**src/rtl/hex_scroll_pkg.sv**
```systemverilog
// Shared letter codes, segment patterns, FSM states and the power-up message
// for the scrolling seven-segment text controller.
package hex_scroll_pkg;

  localparam logic [3:0] CODE_O     = 4'd0;
  localparam logic [3:0] CODE_L     = 4'd1;
  localparam logic [3:0] CODE_E     = 4'd2;
  localparam logic [3:0] CODE_G     = 4'd3;
  localparam logic [3:0] CODE_H     = 4'd4;
  localparam logic [3:0] CODE_I     = 4'd5;
  localparam logic [3:0] CODE_B     = 4'd6;
  localparam logic [3:0] CODE_P     = 4'd7;
  localparam logic [3:0] CODE_C     = 4'd8;
  localparam logic [3:0] CODE_BLANK = 4'd15;

  // Active-low patterns, bit 6 = g ... bit 0 = a.
  localparam logic [6:0] SEG_O     = 7'b1000000;
  localparam logic [6:0] SEG_L     = 7'b1000111;
  localparam logic [6:0] SEG_E     = 7'b0000110;
  localparam logic [6:0] SEG_G     = 7'b1000010;
  localparam logic [6:0] SEG_H     = 7'b0001001;
  localparam logic [6:0] SEG_I     = 7'b1111001;
  localparam logic [6:0] SEG_B     = 7'b0000011;
  localparam logic [6:0] SEG_P     = 7'b0001100;
  localparam logic [6:0] SEG_C     = 7'b1000110;
  localparam logic [6:0] SEG_BLANK = 7'b1111111;

  typedef enum logic [1:0] {
    HOLD = 2'd0,
    RUN  = 2'd1,
    LOAD = 2'd2
  } state_e;

  localparam int MSG_MAX = 16;

  // Element 0 is the rightmost nibble: O,L,E,G,_,H,I,B,P,C then blanks.
  localparam logic [MSG_MAX-1:0][3:0] DEFAULT_MSG = {
    CODE_BLANK, CODE_BLANK, CODE_BLANK, CODE_BLANK, CODE_BLANK, CODE_BLANK,
    CODE_C, CODE_P, CODE_B, CODE_I, CODE_H, CODE_BLANK,
    CODE_G, CODE_E, CODE_L, CODE_O
  };

  function automatic logic [3:0] step_pos(input logic [3:0] p,
                                          input logic       d,
                                          input logic [3:0] last);
    logic [3:0] r;
    if (d == 1'b0) begin
      r = (p == last) ? 4'd0 : p + 4'd1;
    end else begin
      r = (p == 4'd0) ? last : p - 4'd1;
    end
    return r;
  endfunction

endpackage

```
**src/rtl/hex_scroll_ctrl_if.sv**
```systemverilog
// Control and display bundle between the switch/key front end and the
// scrolling controller.
interface hex_scroll_ctrl_if #(
  parameter int NUM_DIGITS = 6
);
  logic                    run;
  logic                    step;
  logic                    dir;
  logic                    load_en;
  logic [3:0]              load_addr;
  logic [3:0]              load_code;
  logic [7*NUM_DIGITS-1:0] HEX_SEG;
  logic [3:0]              pos;
  logic                    tick_out;

  modport master (
    output run, step, dir, load_en, load_addr, load_code,
    input  HEX_SEG, pos, tick_out
  );

  modport slave (
    input  run, step, dir, load_en, load_addr, load_code,
    output HEX_SEG, pos, tick_out
  );
endinterface

```
**src/rtl/letter_seg7.sv**
```systemverilog
// Combinational letter-code to active-low seven-segment decoder; codes with
// no glyph show blank.
module letter_seg7
  import hex_scroll_pkg::*;
(
  input  logic [3:0] code_i,
  output logic [6:0] seg_o
);

  always_comb begin
    case (code_i)
      CODE_O:  seg_o = SEG_O;
      CODE_L:  seg_o = SEG_L;
      CODE_E:  seg_o = SEG_E;
      CODE_G:  seg_o = SEG_G;
      CODE_H:  seg_o = SEG_H;
      CODE_I:  seg_o = SEG_I;
      CODE_B:  seg_o = SEG_B;
      CODE_P:  seg_o = SEG_P;
      CODE_C:  seg_o = SEG_C;
      default: seg_o = SEG_BLANK;
    endcase
  end

endmodule

```
**src/rtl/hex_scroll_ctrl.sv**
```systemverilog
// Scrolling text controller for the six-digit seven-segment bank.
// Optional HOLD-mode blinking is enabled by defining HEX_SCROLL_BLINK_EN.
module hex_scroll_ctrl
  import hex_scroll_pkg::*;
#(
  parameter int NUM_DIGITS = 6,
  parameter int MSG_LEN    = 10,
  parameter int TICK_DIV   = 25000000
) (
  input  logic              CLOCK_50,
  input  logic              reset,
  hex_scroll_ctrl_if.slave  bus
);

  localparam int             HEX_W = 7 * NUM_DIGITS;
  localparam int             PW    = (TICK_DIV > 1) ? $clog2(TICK_DIV) : 1;
  localparam logic [PW-1:0]  TC    = PW'(TICK_DIV - 1);
  localparam logic [3:0]     LAST  = 4'(MSG_LEN - 1);
`ifdef HEX_SCROLL_BLINK_EN
  localparam logic           BLINK_ON = 1'b1;
`else
  localparam logic           BLINK_ON = 1'b0;
`endif

  state_e           state_q, state_d;
  logic [3:0]       pos_q, pos_d;
  logic [PW-1:0]    presc_q, presc_d;
  logic             tick_q, tick_d;
  logic             blink_q, blink_d;
  logic             terminal_s;
  logic [3:0]       msg_q [MSG_MAX];
  logic [HEX_W-1:0] seg_s;
  logic [HEX_W-1:0] hex_q, hex_d;

  assign terminal_s = (presc_q == TC);

  always_comb begin
    state_d = state_q;
    pos_d   = pos_q;
    presc_d = presc_q;
    tick_d  = 1'b0;
    blink_d = blink_q;
    case (state_q)
      HOLD: begin
        if (bus.load_en) begin
          state_d = LOAD;
          presc_d = '0;
          blink_d = 1'b0;
        end else begin
          if (bus.step) begin
            pos_d = step_pos(pos_q, bus.dir, LAST);
          end else begin
            pos_d = pos_q;
          end
          if (bus.run) begin
            state_d = RUN;
            presc_d = '0;
            blink_d = 1'b0;
          end else if (BLINK_ON && terminal_s) begin
            presc_d = '0;
            tick_d  = 1'b1;
            blink_d = ~blink_q;
          end else if (BLINK_ON) begin
            presc_d = presc_q + PW'(1);
          end else begin
            presc_d = '0;
          end
        end
      end
      RUN: begin
        if (bus.load_en) begin
          state_d = LOAD;
          presc_d = '0;
          blink_d = 1'b0;
        end else if (!bus.run) begin
          state_d = HOLD;
          presc_d = '0;
        end else if (terminal_s) begin
          presc_d = '0;
          tick_d  = 1'b1;
          pos_d   = step_pos(pos_q, bus.dir, LAST);
        end else begin
          presc_d = presc_q + PW'(1);
        end
      end
      LOAD: begin
        // Leaving LOAD always lands in HOLD at the message start, even with run high.
        if (!bus.load_en) begin
          state_d = HOLD;
          pos_d   = 4'd0;
        end else begin
          state_d = LOAD;
        end
      end
      default: begin
        state_d = HOLD;
        pos_d   = 4'd0;
        presc_d = '0;
        blink_d = 1'b0;
      end
    endcase
  end

  always_ff @(posedge CLOCK_50 or posedge reset) begin
    if (reset) begin
      state_q <= HOLD;
      pos_q   <= 4'd0;
      presc_q <= '0;
      tick_q  <= 1'b0;
      blink_q <= 1'b0;
    end else begin
      state_q <= state_d;
      pos_q   <= pos_d;
      presc_q <= presc_d;
      tick_q  <= tick_d;
      blink_q <= blink_d;
    end
  end

  // Message store; out-of-range addresses are dropped and spare entries stay blank.
  always_ff @(posedge CLOCK_50 or posedge reset) begin
    if (reset) begin
      for (int i = 0; i < MSG_MAX; i++) begin
        msg_q[i] <= DEFAULT_MSG[i];
      end
    end else if (bus.load_en && ({28'd0, bus.load_addr} < 32'(MSG_LEN))) begin
      msg_q[bus.load_addr] <= bus.load_code;
    end
  end

  for (genvar g = 0; g < NUM_DIGITS; g++) begin : g_dig
    logic [3:0] sel_s;
    assign sel_s = 4'((32'(pos_q) + 32'(NUM_DIGITS - 1 - g)) % 32'(MSG_LEN));
    letter_seg7 u_dec (
      .code_i (msg_q[sel_s]),
      .seg_o  (seg_s[7*g +: 7])
    );
  end

  always_comb begin
    if (BLINK_ON && blink_q) begin
      hex_d = {HEX_W{1'b1}};
    end else begin
      hex_d = seg_s;
    end
  end

  always_ff @(posedge CLOCK_50 or posedge reset) begin
    if (reset) begin
      hex_q <= {HEX_W{1'b1}};
    end else begin
      hex_q <= hex_d;
    end
  end

  assign bus.HEX_SEG  = hex_q;
  assign bus.pos      = pos_q;
  assign bus.tick_out = tick_q;

endmodule

```
**src/flat_wrapper.sv**
```systemverilog
// flat-port wrapper written by rule: the top's interface ports become plain ports
module hex_scroll_ctrl_flat import hex_scroll_pkg::*;
#(
  parameter int NUM_DIGITS = 6,
  parameter int MSG_LEN    = 10,
  parameter int TICK_DIV   = 25000000
)
  (CLOCK_50, reset, bus_run, bus_step, bus_dir, bus_load_en, bus_load_addr, bus_load_code, bus_HEX_SEG, bus_pos, bus_tick_out);
  hex_scroll_ctrl_if #(.NUM_DIGITS(NUM_DIGITS)) bus_i ();
  input  logic CLOCK_50;
  input  logic reset;
  input wire logic [$bits(bus_i.run)-1:0] bus_run;
  input wire logic [$bits(bus_i.step)-1:0] bus_step;
  input wire logic [$bits(bus_i.dir)-1:0] bus_dir;
  input wire logic [$bits(bus_i.load_en)-1:0] bus_load_en;
  input wire logic [$bits(bus_i.load_addr)-1:0] bus_load_addr;
  input wire logic [$bits(bus_i.load_code)-1:0] bus_load_code;
  output wire logic [$bits(bus_i.HEX_SEG)-1:0] bus_HEX_SEG;
  output wire logic [$bits(bus_i.pos)-1:0] bus_pos;
  output wire logic [$bits(bus_i.tick_out)-1:0] bus_tick_out;
  assign bus_i.run = bus_run;
  assign bus_i.step = bus_step;
  assign bus_i.dir = bus_dir;
  assign bus_i.load_en = bus_load_en;
  assign bus_i.load_addr = bus_load_addr;
  assign bus_i.load_code = bus_load_code;
  assign bus_HEX_SEG = bus_i.HEX_SEG;
  assign bus_pos = bus_i.pos;
  assign bus_tick_out = bus_i.tick_out;
  hex_scroll_ctrl #(.NUM_DIGITS(NUM_DIGITS), .MSG_LEN(MSG_LEN), .TICK_DIV(TICK_DIV)) u_core (.CLOCK_50(CLOCK_50), .reset(reset), .bus(bus_i));
endmodule
```
**config.mk**
```make
export PLATFORM = ihp-sg13g2
export DESIGN_NAME = hex_scroll_ctrl_flat
export DESIGN_NICKNAME = d
export VERILOG_FILES = /design/src/rtl/hex_scroll_pkg.sv /design/src/rtl/hex_scroll_ctrl_if.sv /design/src/rtl/letter_seg7.sv /design/src/rtl/hex_scroll_ctrl.sv /design/src/flat_wrapper.sv
export SDC_FILE = /design/constraint.sdc
export NUM_CORES = 1
export LEC_CHECK = 0
export BUFFER_PORTS_ARGS = -buffer_cell sg13g2_buf_2
export CELL_PAD_IN_SITES_DETAIL_PLACEMENT = 0
export CELL_PAD_IN_SITES_GLOBAL_PLACEMENT = 1
export CORE_MARGIN = 20
export CORE_UTILIZATION = 40
export DETAILED_ROUTE_END_ITERATION = 12
export GPL_ROUTABILITY_DRIVEN = 0
export PLACE_DENSITY = 0.81
export SLEW_MARGIN = 25
export SYNTH_ARGS = -nofsm -noshare
export SYNTH_HDL_FRONTEND = slang
export SYNTH_HIERARCHICAL = 1
export SYNTH_SLANG_ARGS = --single-unit
export TNS_END_PERCENT = 10
```
**constraint.sdc**
```tcl
create_clock -name CLOCK_50 -period 3.05 [get_ports CLOCK_50]
set_clock_uncertainty 0.05 [all_clocks]
set_input_delay 0.61 -clock CLOCK_50 [delete_from_list [all_inputs] [get_ports CLOCK_50]]
set_output_delay 0.61 -clock CLOCK_50 [all_outputs]
set_load 0.005 [all_outputs]
```
==> results of run 1 <==
[cell type report]
class | instances | area, um2
Fill cell | 2073 | 18750
Timing Repair Buffer | 131 | 1061
Clock buffer | 49 | 1504
Clock inverter | 14 | 76.20
Multi-Input combinational cell | 615 | 7092
Inverter | 127 | 691.3
Sequential cell | 114 | 5585
[critical path: cells and delay by family (launching register included)]
kind / cells / cell delay [ns]
compound gates: 2 / 0.39
simple gates: 5 / 1.09
flops: 1 / 0.26
xor+xnor: 1 / 0.32
buf+inv: 2 / 0.24
[state kept, by name, summed over array words and instances, names as in the netlist]
signal,count
u_core/bus.pos,4
u_core/msg_q,40
u_core/bus.tick_out,1
u_core/state_q,2
u_core/presc_q,25
u_core/bus.HEX_SEG,42
[per-layer routing]
layer / GRT usage [%] / vias up
Metal1: - / 3472
Metal2: 16.79 / 2952
Metal3: 11.81 / 148
Metal4: 0.05102 / 0
Metal5: 0 / -
[placed cells by master (no fill, tap or decap), drive strengths merged, types with 22 or more instances in the layout]
master | synthesis | final
buf | 75 | 180
inv | 127 | 141
dfrbpq | 114 | 114
mux2 | 92 | 92
o21ai | 76 | 76
a21oi | 71 | 71
nand2 | 61 | 61
nor2 | 60 | 60
nand3 | 34 | 34
nand2b | 33 | 33
nor2b | 31 | 31
a22oi | 22 | 22
[power groups by stage]
stage	sequential (mW)	combinational, mW	clock, mW
finish	2.77	2.84	2.17
global route	2.81	3.17	2.28
CTS	2.77	2.84	2.19
detailed placement	2.79	2.83	0
global placement	2.79	2.80	0
floorplan	2.73	2.22	0
[how the worst max path moves through the flow]
| stage | slack [ns] | start | cells past startpoint | endpoint |
|---|---|---|---|---|
| 3_3_place_gp | 0.74 | u_core/bus.pos[3] | 10 | u_core/bus.HEX_SEG[16] |
| 5_1_grt | 0.41 | u_core/bus.pos[3] | 10 | u_core/bus.HEX_SEG[16] |
| 3_5_place_dp | 0.67 | u_core/bus.pos[3] | 10 | u_core/bus.HEX_SEG[16] |
| 6_report | 0.59 | u_core/bus.pos[3] | 10 | u_core/bus.HEX_SEG[16] |
| 2_1_floorplan | 0.23 | reset | 1 | u_core/bus.HEX_SEG[0] |
| 4_1_cts | 0.66 | u_core/bus.pos[3] | 10 | u_core/bus.HEX_SEG[16] |
[logic make-up after synthesis]
group	share of synthesized area, %
AO/OA/AOI/OAI	13.82
XOR/XNOR	0.9236
buffers and inverters	10.38
flip-flops	39.48
multiplexers	16.68
AND/OR/NAND/NOR	18.72
[per-stage QoR]
stage                     hold slack, ns  setup slack, ns  cells  util [%]  power, mW
after floorplan                   0.2116           0.2268    931         -      4.952
after global placement            0.2517           0.7385    987     41.51      5.582
after detailed placement          0.2624           0.6659    987     41.51      5.612
after CTS                         0.2688           0.6560   1050     46.06      7.807
after global routing              0.2933           0.4095   1050     46.06      8.256
final                             0.2666           0.5946   1050     46.06      7.785
==> out/metrics.csv, run 1 <==
metric;value;unit
seqPwrFrac;35.6;%
r2r_end;u_core/bus.HEX_SEG[16];
netlist_instances;931;
post_synth_num_cell_types;36;
sw_frac_of_total;29.04;%
layout-drive-gt1-share;11.90;%
p_switching;2.261;mW
reg2regPathDepth;10;
finalSetupViolCount;0;
rows;49;
fin_setup_tns;0;ns
taps;0;
first_global_vias;6605;
crit_arrival;2.66;ns
cts_tree;built;
post-cts-setup-buffers;0;
power.leakage;1268;nW
r2r-start;u_core/bus.pos[3];
cts_hold_buf;0;
grt_max_degree;17;
endpoint_kind;flip-flop;
start_util;40.69;%
wl_per_cell;25.90;um
syn_area;0.01415;mm2
yosysMostFrequentCell;inv_1;
power.density;486.2;mW/mm2
mappedNetlistNets;945;
synth_flop_cell;dfrbpq_1;
cts.reportedPaths.clkPinSlew;0.02;ns
p_clk_share;27.9;%
drc;0;
worst_pin_slew;0.6555;ns
firstDrtPassIters;4;
critPathMaxStageDelay;0.51;ns
wl_metal2;13680;um
area_growth_syn_to_layout;13.19;%
grt_pass1_wl;42750;um
dpl_cell_area;0.01443;mm2
routed_via_density;6.259;
rsz0062_at_grt;no;
die_h;228.1;um
hold_end;u_core/msg_q[27];
dieArea;0.05201;mm2
ant_nets;0;
htree_num_levels;5;
numPortBuffers;60;
antenna_found_initial;0;
violations;max-fanout violations;
diodes;0;
core_region_area;0.03476;mm2
wl_metal3;12740;um
synth_top_area_share;39.48;%
path_cells;buf_1 -> nand2b_1 -> a21oi_1 -> xnor2_1 -> nor4_1 -> nor4_1 -> nand2b_1 -> a21o_1 -> nand3_1 -> inv_1;
clockRootBuffer;buf_8;
maxSlewViolCount;0;
p_comb_share;36.5;%
synth.avg_cell_area;15.19;um2
initialDrtViolationCount;378;
overflow;0;
crit_path_start_kind;flip-flop;
worst_ep_required_time;3.25;ns
die_w;228.1;um
period_share;80.50;%
drv_cap;0;
period_minus_slack;2.455;ns
wl_metal4;778;um
synth_area_leaders;dfrbpq_1 (39%), mux2_1 (12%), inv_1 (4.9%), o21ai_1 (4.9%), mux4_1 (4.8%);
grt_usage;7.030;%
yosys_warnings;10;
vias;6572;
clkLatencyLatePin;0.37;ns
fmax;0.4073;GHz
dr.max_layer_used;Metal4;
synth_area_leader_cell;dfrbpq_1;
p_int;5.523;mW
design_area;0.01601;mm2
dp_hpwl;20870;um
regToRegSetupSlack;0.59;ns
crit_slowest_cell;nor4_1;
cts_sinks;114;
hold-path-cell-count;2;
final_nets;1052;
io_pins;61;
cts-resized-gates;0;
synth_seq_cells;114;
slew_headroom;73.86;%
totalWireLength;27200;um
drv_fanout;1;
path_class;reg2reg;
final_hold_viol_count;0;
hp-start;u_core/msg_q[27];
hp-class;reg2reg;
cts.path.max_buffers;3;
peakVddDrop;8590;uV
synth_common_cells;inv_1 (127), dfrbpq_1 (114), mux2_1 (90);
path_max_fanout;8;
status;complete, but fails checks;
cts_buffers;49;
ys_seq_area_share;39.48;%
No activity file was read; power rests on OpenSTA's default activity.
==> run 2, diff against run 1 <==
--- a/config.mk
+++ b/config.mk
@@ -5,6 +5,7 @@
 export SDC_FILE = /design/constraint.sdc
 export NUM_CORES = 1
 export LEC_CHECK = 0
+export ABC_AREA = 1
 export BUFFER_PORTS_ARGS = -buffer_cell sg13g2_buf_2
 export CELL_PAD_IN_SITES_DETAIL_PLACEMENT = 0
 export CELL_PAD_IN_SITES_GLOBAL_PLACEMENT = 1
@@ -12,7 +13,7 @@
 export CORE_UTILIZATION = 40
 export DETAILED_ROUTE_END_ITERATION = 12
 export GPL_ROUTABILITY_DRIVEN = 0
-export PLACE_DENSITY = 0.81
+export PLACE_DENSITY = 0.87
 export SLEW_MARGIN = 25
 export SYNTH_ARGS = -nofsm -noshare
 export SYNTH_HDL_FRONTEND = slang
==> constraint.sdc (replaced) <==
create_clock -name CLOCK_50 -period 2.1 [get_ports CLOCK_50]
set_clock_uncertainty 0.05 [all_clocks]
set_input_delay 0.42 -clock CLOCK_50 [delete_from_list [all_inputs] [get_ports CLOCK_50]]
set_output_delay 0.42 -clock CLOCK_50 [all_outputs]
set_load 0.005 [all_outputs]
==> run 2 against run 1 <==
Compared with the run above:
- the flow still finishes with violations (max-fanout violations)
- design area down 7.4%
- critical path type unchanged
- sequential share of layout area up 2.8 points
- register-to-register slack worse by 0.45 ns
- via count up 2.4%
- largest power group is now sequential cells
- worst setup slack worse by 0.45 ns
- final cell count up 8.4%
- power up 32%
- synthesized cell count up 5.7%
- first-iteration DRC count down 6.6%
- critical path depth up 3
- critical endpoint is now u_core/bus.HEX_SEG[32]
- wire length down 5.4%
- highest routed layer unchanged
==> out/metrics.csv, run 2 <==
metric;value;unit
status;complete, but fails checks;
violations;max-fanout violations;
yosysMostFrequentCell;inv_1;
worst_ep_required_time;2.30;ns
crit_arrival;2.16;ns
synth_common_cells;inv_1 (185), nand2_1 (184), o21ai_1 (131);
clkLatencyLatePin;0.38;ns
cts_sinks;114;
cts.path.max_buffers;3;
cts_buffers;49;
syn_area;0.01248;mm2
final_cells;1138;
placedCellCount;1070;
period_minus_slack;1.955;ns
die_w;216.6;um
r2r-start;u_core/bus.pos[1];
grt_pass1_wl;40360;um
synth_seq_cells;114;
ys_seq_area_share;44.77;%
wl_per_cell;22.61;um
r2r_end;u_core/bus.HEX_SEG[32];
io_pins;61;
endpoint_kind;flip-flop;
hp-start;bus_load_code[2];
rows;46;
synth.avg_cell_area;12.68;um2
setup_ws;0.1453;ns
diodes;0;
clockRootBuffer;buf_8;
power.leakage;1066;nW
slew_headroom;79.34;%
core_region_area;0.03063;mm2
first_global_vias;6490;
period_share;93.08;%
drv_fanout;1;
worst_pin_slew;0.5181;ns
die_h;216.6;um
largest_reg_flops;42;
totalWireLength;25730;um
maxSlewViolCount;0;
htree_num_levels;5;
post_synth_num_cell_types;30;
taps;0;
netlist_instances;984;
area_growth_syn_to_layout;18.86;%
pre_cts_slack;0.1593;ns
drv_cap;0;
routed_via_density;5.917;
ant_nets;0;
drc;0;
crit_path_start_kind;flip-flop;
numPortBuffers;60;
regToRegSetupSlack;0.15;ns
start_util;40.73;%
hold_end;u_core/msg_q[34];
final_nets;1140;
vias;6733;
power.density;692.3;mW/mm2
hold-path-cell-count;2;
grt_usage;7.273;%
fmax;0.5116;GHz
layout-drive-gt1-share;14.50;%
synth_flop_cell;dfrbpq_1;
dieArea;0.04692;mm2
final_hold_viol_count;0;
grt_max_degree;17;
reg2regPathDepth;13;
hp-class;in2reg;
dp_hpwl;19630;um
path_class;reg2reg;
cts_tree;built;
synth_area_leader_cell;dfrbpq_1;
yosys_warnings;10;
initialDrtViolationCount;353;
finalSetupViolCount;0;
synth_area_leaders;dfrbpq_1 (45%), nand2_1 (11%), o21ai_1 (9.5%), inv_1 (8.1%), a21oi_1 (6.3%);
firstDrtPassIters;5;
antenna_found_initial;0;
final_cell_mix;inv_1 (196), nand2_1 (184), o21ai_1 (131), dfrbpq_1 (114), a21oi_1 (86);
peakVddDrop;12160;uV
path_max_fanout;6;
cts_hold_buf;0;
total_power;10.27;mW
synth_top_area_share;44.77;%
overflow;0;
final_common_cell;inv_1;
cts.reportedPaths.clkPinSlew;0.03;ns
mappedNetlistNets;998;
==> run 2: cell types whose count changed after synthesis, moves of 15 or more <==
cell,delta
nand2b_1,-18
mux4_1,-18
nand3_1,+16
o21ai_1,+55
a21oi_1,+16
nand2_2,+17
buf_1,-15
nor2b_1,-25
nand2_1,+123
a21o_1,-17
mux2_1,-90
nor2_1,+17
inv_1,+58
==> run 2: kinds of logic after synthesis <==
kind of cell / count (synthesis) / synth area share [%]
buffers and inverters: 235 / 11.42
and+or+nand+nor: 383 / 24.80
AOI/OAI and AO/OA: 250 / 18.78
xor gates and xnor gates: 2 / 0.2327
DFF: 114 / 44.77
==> run 2: critical path, cell delays in order, from the launching register on <==
cell      delay (ns)
dfrbpq_1        0.23
nand2_1         0.12
inv_1           0.06
nand2_1         0.08
xnor2_1         0.13
nor2_1          0.12
buf_1           0.16
inv_1           0.13
nand2_1         0.06
a21oi_1         0.07
a22oi_1         0.29
nand3_1         0.18
a21oi_1         0.11
inv_1           0.04
==> run 2: power by group <==
group / total [mW] / switching [mW] / internal, mW
logic: 3.17 / 2.03 / 1.14
clock network: 3.18 / 0.901 / 2.27
registers: 3.92 / 0.151 / 3.77
==> run 2: layout make-up <==
cell class,instances,area [um2]
Clock buffer,49,1504
Clock inverter,14,76.20
Fill cell,1849,15800
Inverter,198,1129
Multi-Input combinational cell,635,5483
Sequential cell,114,5585
Timing Repair Buffer,128,1052
==> run 2: repair_timing <==
item,CTS,global route
endpoints found under the hold margin,0,0
setup buffers,0,5
setup endpoints to repair,0,29
gates resized for setup,0,9
==> run 2: layer usage <==
layer,track usage [%],vias up,wire [um]
Metal4,0,0,646
Metal5,0,-,0
Metal2,17.13,3086,12900
Metal3,12.44,129,12190
Metal1,-,3518,-
==> run 2: per-stage QoR <==
stage                     cell area (um2)  hold WS [ns]  utilization, %  setup TNS, ns
final                               14830        0.1757           48.41              0
after global routing                14830        0.1578           48.41      -0.001123
after CTS                           14760        0.1528           48.19              0
after detailed placement            13180        0.2252           43.03              0
after global placement              13180        0.2202           43.03              0
after floorplan                     12480        0.2048               -              0
==> run 2: worst max-delay path by stage <==
stage	start	endpoint	slack, ns	depth (start not counted)
floorplan	u_core/bus.pos[3]	u_core/bus.HEX_SEG[33]	0.15	15
global placement	u_core/bus.pos[0]	u_core/bus.HEX_SEG[4]	0.18	13
detailed placement	u_core/bus.pos[0]	u_core/bus.HEX_SEG[19]	0.16	14
CTS	u_core/bus.pos[0]	u_core/bus.HEX_SEG[18]	0.15	14
global route	u_core/bus.pos[1]	u_core/bus.HEX_SEG[18]	-0.001	16
finish	u_core/bus.pos[1]	u_core/bus.HEX_SEG[32]	0.15	13
==> run 3, diff against run 2 <==
--- a/config.mk
+++ b/config.mk
@@ -14,6 +14,7 @@
 export DETAILED_ROUTE_END_ITERATION = 12
 export GPL_ROUTABILITY_DRIVEN = 0
 export PLACE_DENSITY = 0.87
+export RECOVER_POWER = 50
 export SLEW_MARGIN = 25
 export SYNTH_ARGS = -nofsm -noshare
 export SYNTH_HDL_FRONTEND = slang
==> run 3 against run 2 <==
Compared with the run above:
- the run still ends with max-fanout violations unresolved
- flip-flop and latch count unchanged
- sequential power hardly changed
- sequential share of layout area about the same
- utilization about the same
- largest cell class unchanged
- count of clock-buffer cells in the layout unchanged
- register-to-register slack hardly changed
- worst setup slack improved by 0.012 ns
==> out/metrics.csv, run 3 (synthesized netlist as in run 2, its figures left out) <==
metric;value;unit
status;complete, but fails checks;
violations;max-fanout violations;
hp-class;in2reg;
drc;0;
fmax;0.5148;GHz
numPortBuffers;60;
final_hold_viol_count;0;
placedCellCount;1070;
wl_metal4;718;um
cts_hold_buf;0;
path_max_fanout;6;
maxSlewViolCount;0;
final_common_cell;inv_1;
worst_pin_slew;0.5174;ns
first_global_vias;6490;
endpoint_kind;flip-flop;
vias;6711;
crit_buf_inv;4;
start_util;40.73;%
crit_slowest_cell;a22oi_1;
io_pins;61;
crit_arrival;2.14;ns
cts_buffers;49;
total_power;10.26;mW
cts.reportedPaths.clkPinSlew;0.03;ns
critical_path.top_delay_family;simple AND/OR/NAND/NOR gates;
path_class;reg2reg;
cts_sinks;114;
die_w;216.6;um
final_nets;1140;
pre_cts_slack;0.1593;ns
largest_reg_flops;42;
wl_metal3;12170;um
dieArea;0.04692;mm2
drv_cap;0;
cts.path.max_buffers;3;
setup_ws;0.1575;ns
firstDrtPassIters;5;
r2r_end;u_core/bus.HEX_SEG[32];
grt_usage;7.273;%
period_share;92.50;%
dp_hpwl;19630;um
fin_util;48.39;%
hp-start;bus_load_code[2];
slew_headroom;79.36;%
wl_per_cell;22.62;um
peakVddDrop;12080;uV
die_h;216.6;um
routed_via_density;5.897;
regToRegSetupSlack;0.16;ns
power.density;692.4;mW/mm2
path_cells;nand2_1 -> inv_1 -> nand2_1 -> xnor2_1 -> nor2_1 -> buf_1 -> inv_1 -> nand2_1 -> a21oi_1 -> a22oi_1 -> nand3_1 -> a21oi_1 -> inv_1;
drv_fanout;1;
core_region_area;0.03063;mm2
layout-drive-gt1-share;14.15;%
cts_tree;built;
final_cell_mix;inv_1 (197), nand2_1 (184), o21ai_1 (131), dfrbpq_1 (114), a21oi_1 (86);
period_minus_slack;1.943;ns
hold-path-cell-count;2;
finalSetupViolCount;0;
power.leakage;1067;nW
ant_nets;0;
r2r-start;u_core/bus.pos[1];
htree_num_levels;5;
overflow;0;
grt_pass1_wl;40360;um
antenna_found_initial;0;
final_cells;1138;
crit_path_start_kind;flip-flop;
clkLatencyLatePin;0.38;ns
grt_max_degree;17;
dpl_cell_area;0.01318;mm2
worst_ep_required_time;2.30;ns
taps;0;
reg2regPathDepth;13;
rows;46;
wl_metal2;12860;um
diodes;0;
hold_end;u_core/msg_q[34];
initialDrtViolationCount;337;
clockRootBuffer;buf_8;
critPathMaxStageDelay;0.29;ns
design_area;0.01482;mm2
area_growth_syn_to_layout;18.80;%
totalWireLength;25740;um
==> run 3: what timing repair did <==
item                                   CTS  global route
setup buffers                            0             5
gates resized for setup                  0             9
setup endpoints to repair                0            29
endpoints found under the hold margin    0             0
==> run 3: final cells by class <==
class | count | area (um2)
clock inverter | 14 | 76.20
sequential | 114 | 5585
clock buffer | 49 | 1504
fill | 1849 | 15810
timing repair buffer | 128 | 1047
multi-input combinational | 635 | 5483
inverter | 198 | 1127
==> run 3: power by group <==
| group | switching (mW) | internal, mW |
|---|---|---|
| combinational | 2.03 | 1.14 |
| clock | 0.900 | 2.27 |
| sequential | 0.153 | 3.77 |
| total | 3.08 | 7.18 |
==> run 3: worst max-delay path by stage <==
stage                                 start                endpoint  cells after the start
after CTS                 u_core/bus.pos[0]  u_core/bus.HEX_SEG[18]                     14
after global routing      u_core/bus.pos[1]  u_core/bus.HEX_SEG[18]                     16
after detailed placement  u_core/bus.pos[0]  u_core/bus.HEX_SEG[19]                     14
after global placement    u_core/bus.pos[0]   u_core/bus.HEX_SEG[4]                     13
final                     u_core/bus.pos[1]  u_core/bus.HEX_SEG[32]                     13
after floorplan           u_core/bus.pos[3]  u_core/bus.HEX_SEG[33]                     15
==> run 3: routing by layer <==
metal   track usage [%]  vias to the layer above  part of all wire [%]
Metal1                -                     3518                     -
Metal2            17.13                     3066                    50
Metal3            12.44                      127                    47
Metal4                0                        0                   2.8
Metal5                0                        -                     0
==> run 3: stage by stage <==
stage | TNS [ns] | hold slack, ns
after detailed placement | 0 | 0.2252
after floorplan | 0 | 0.2048
final | 0 | 0.1755
after global routing | -0.001123 | 0.1578
after CTS | 0 | 0.1528
after global placement | 0 | 0.2202
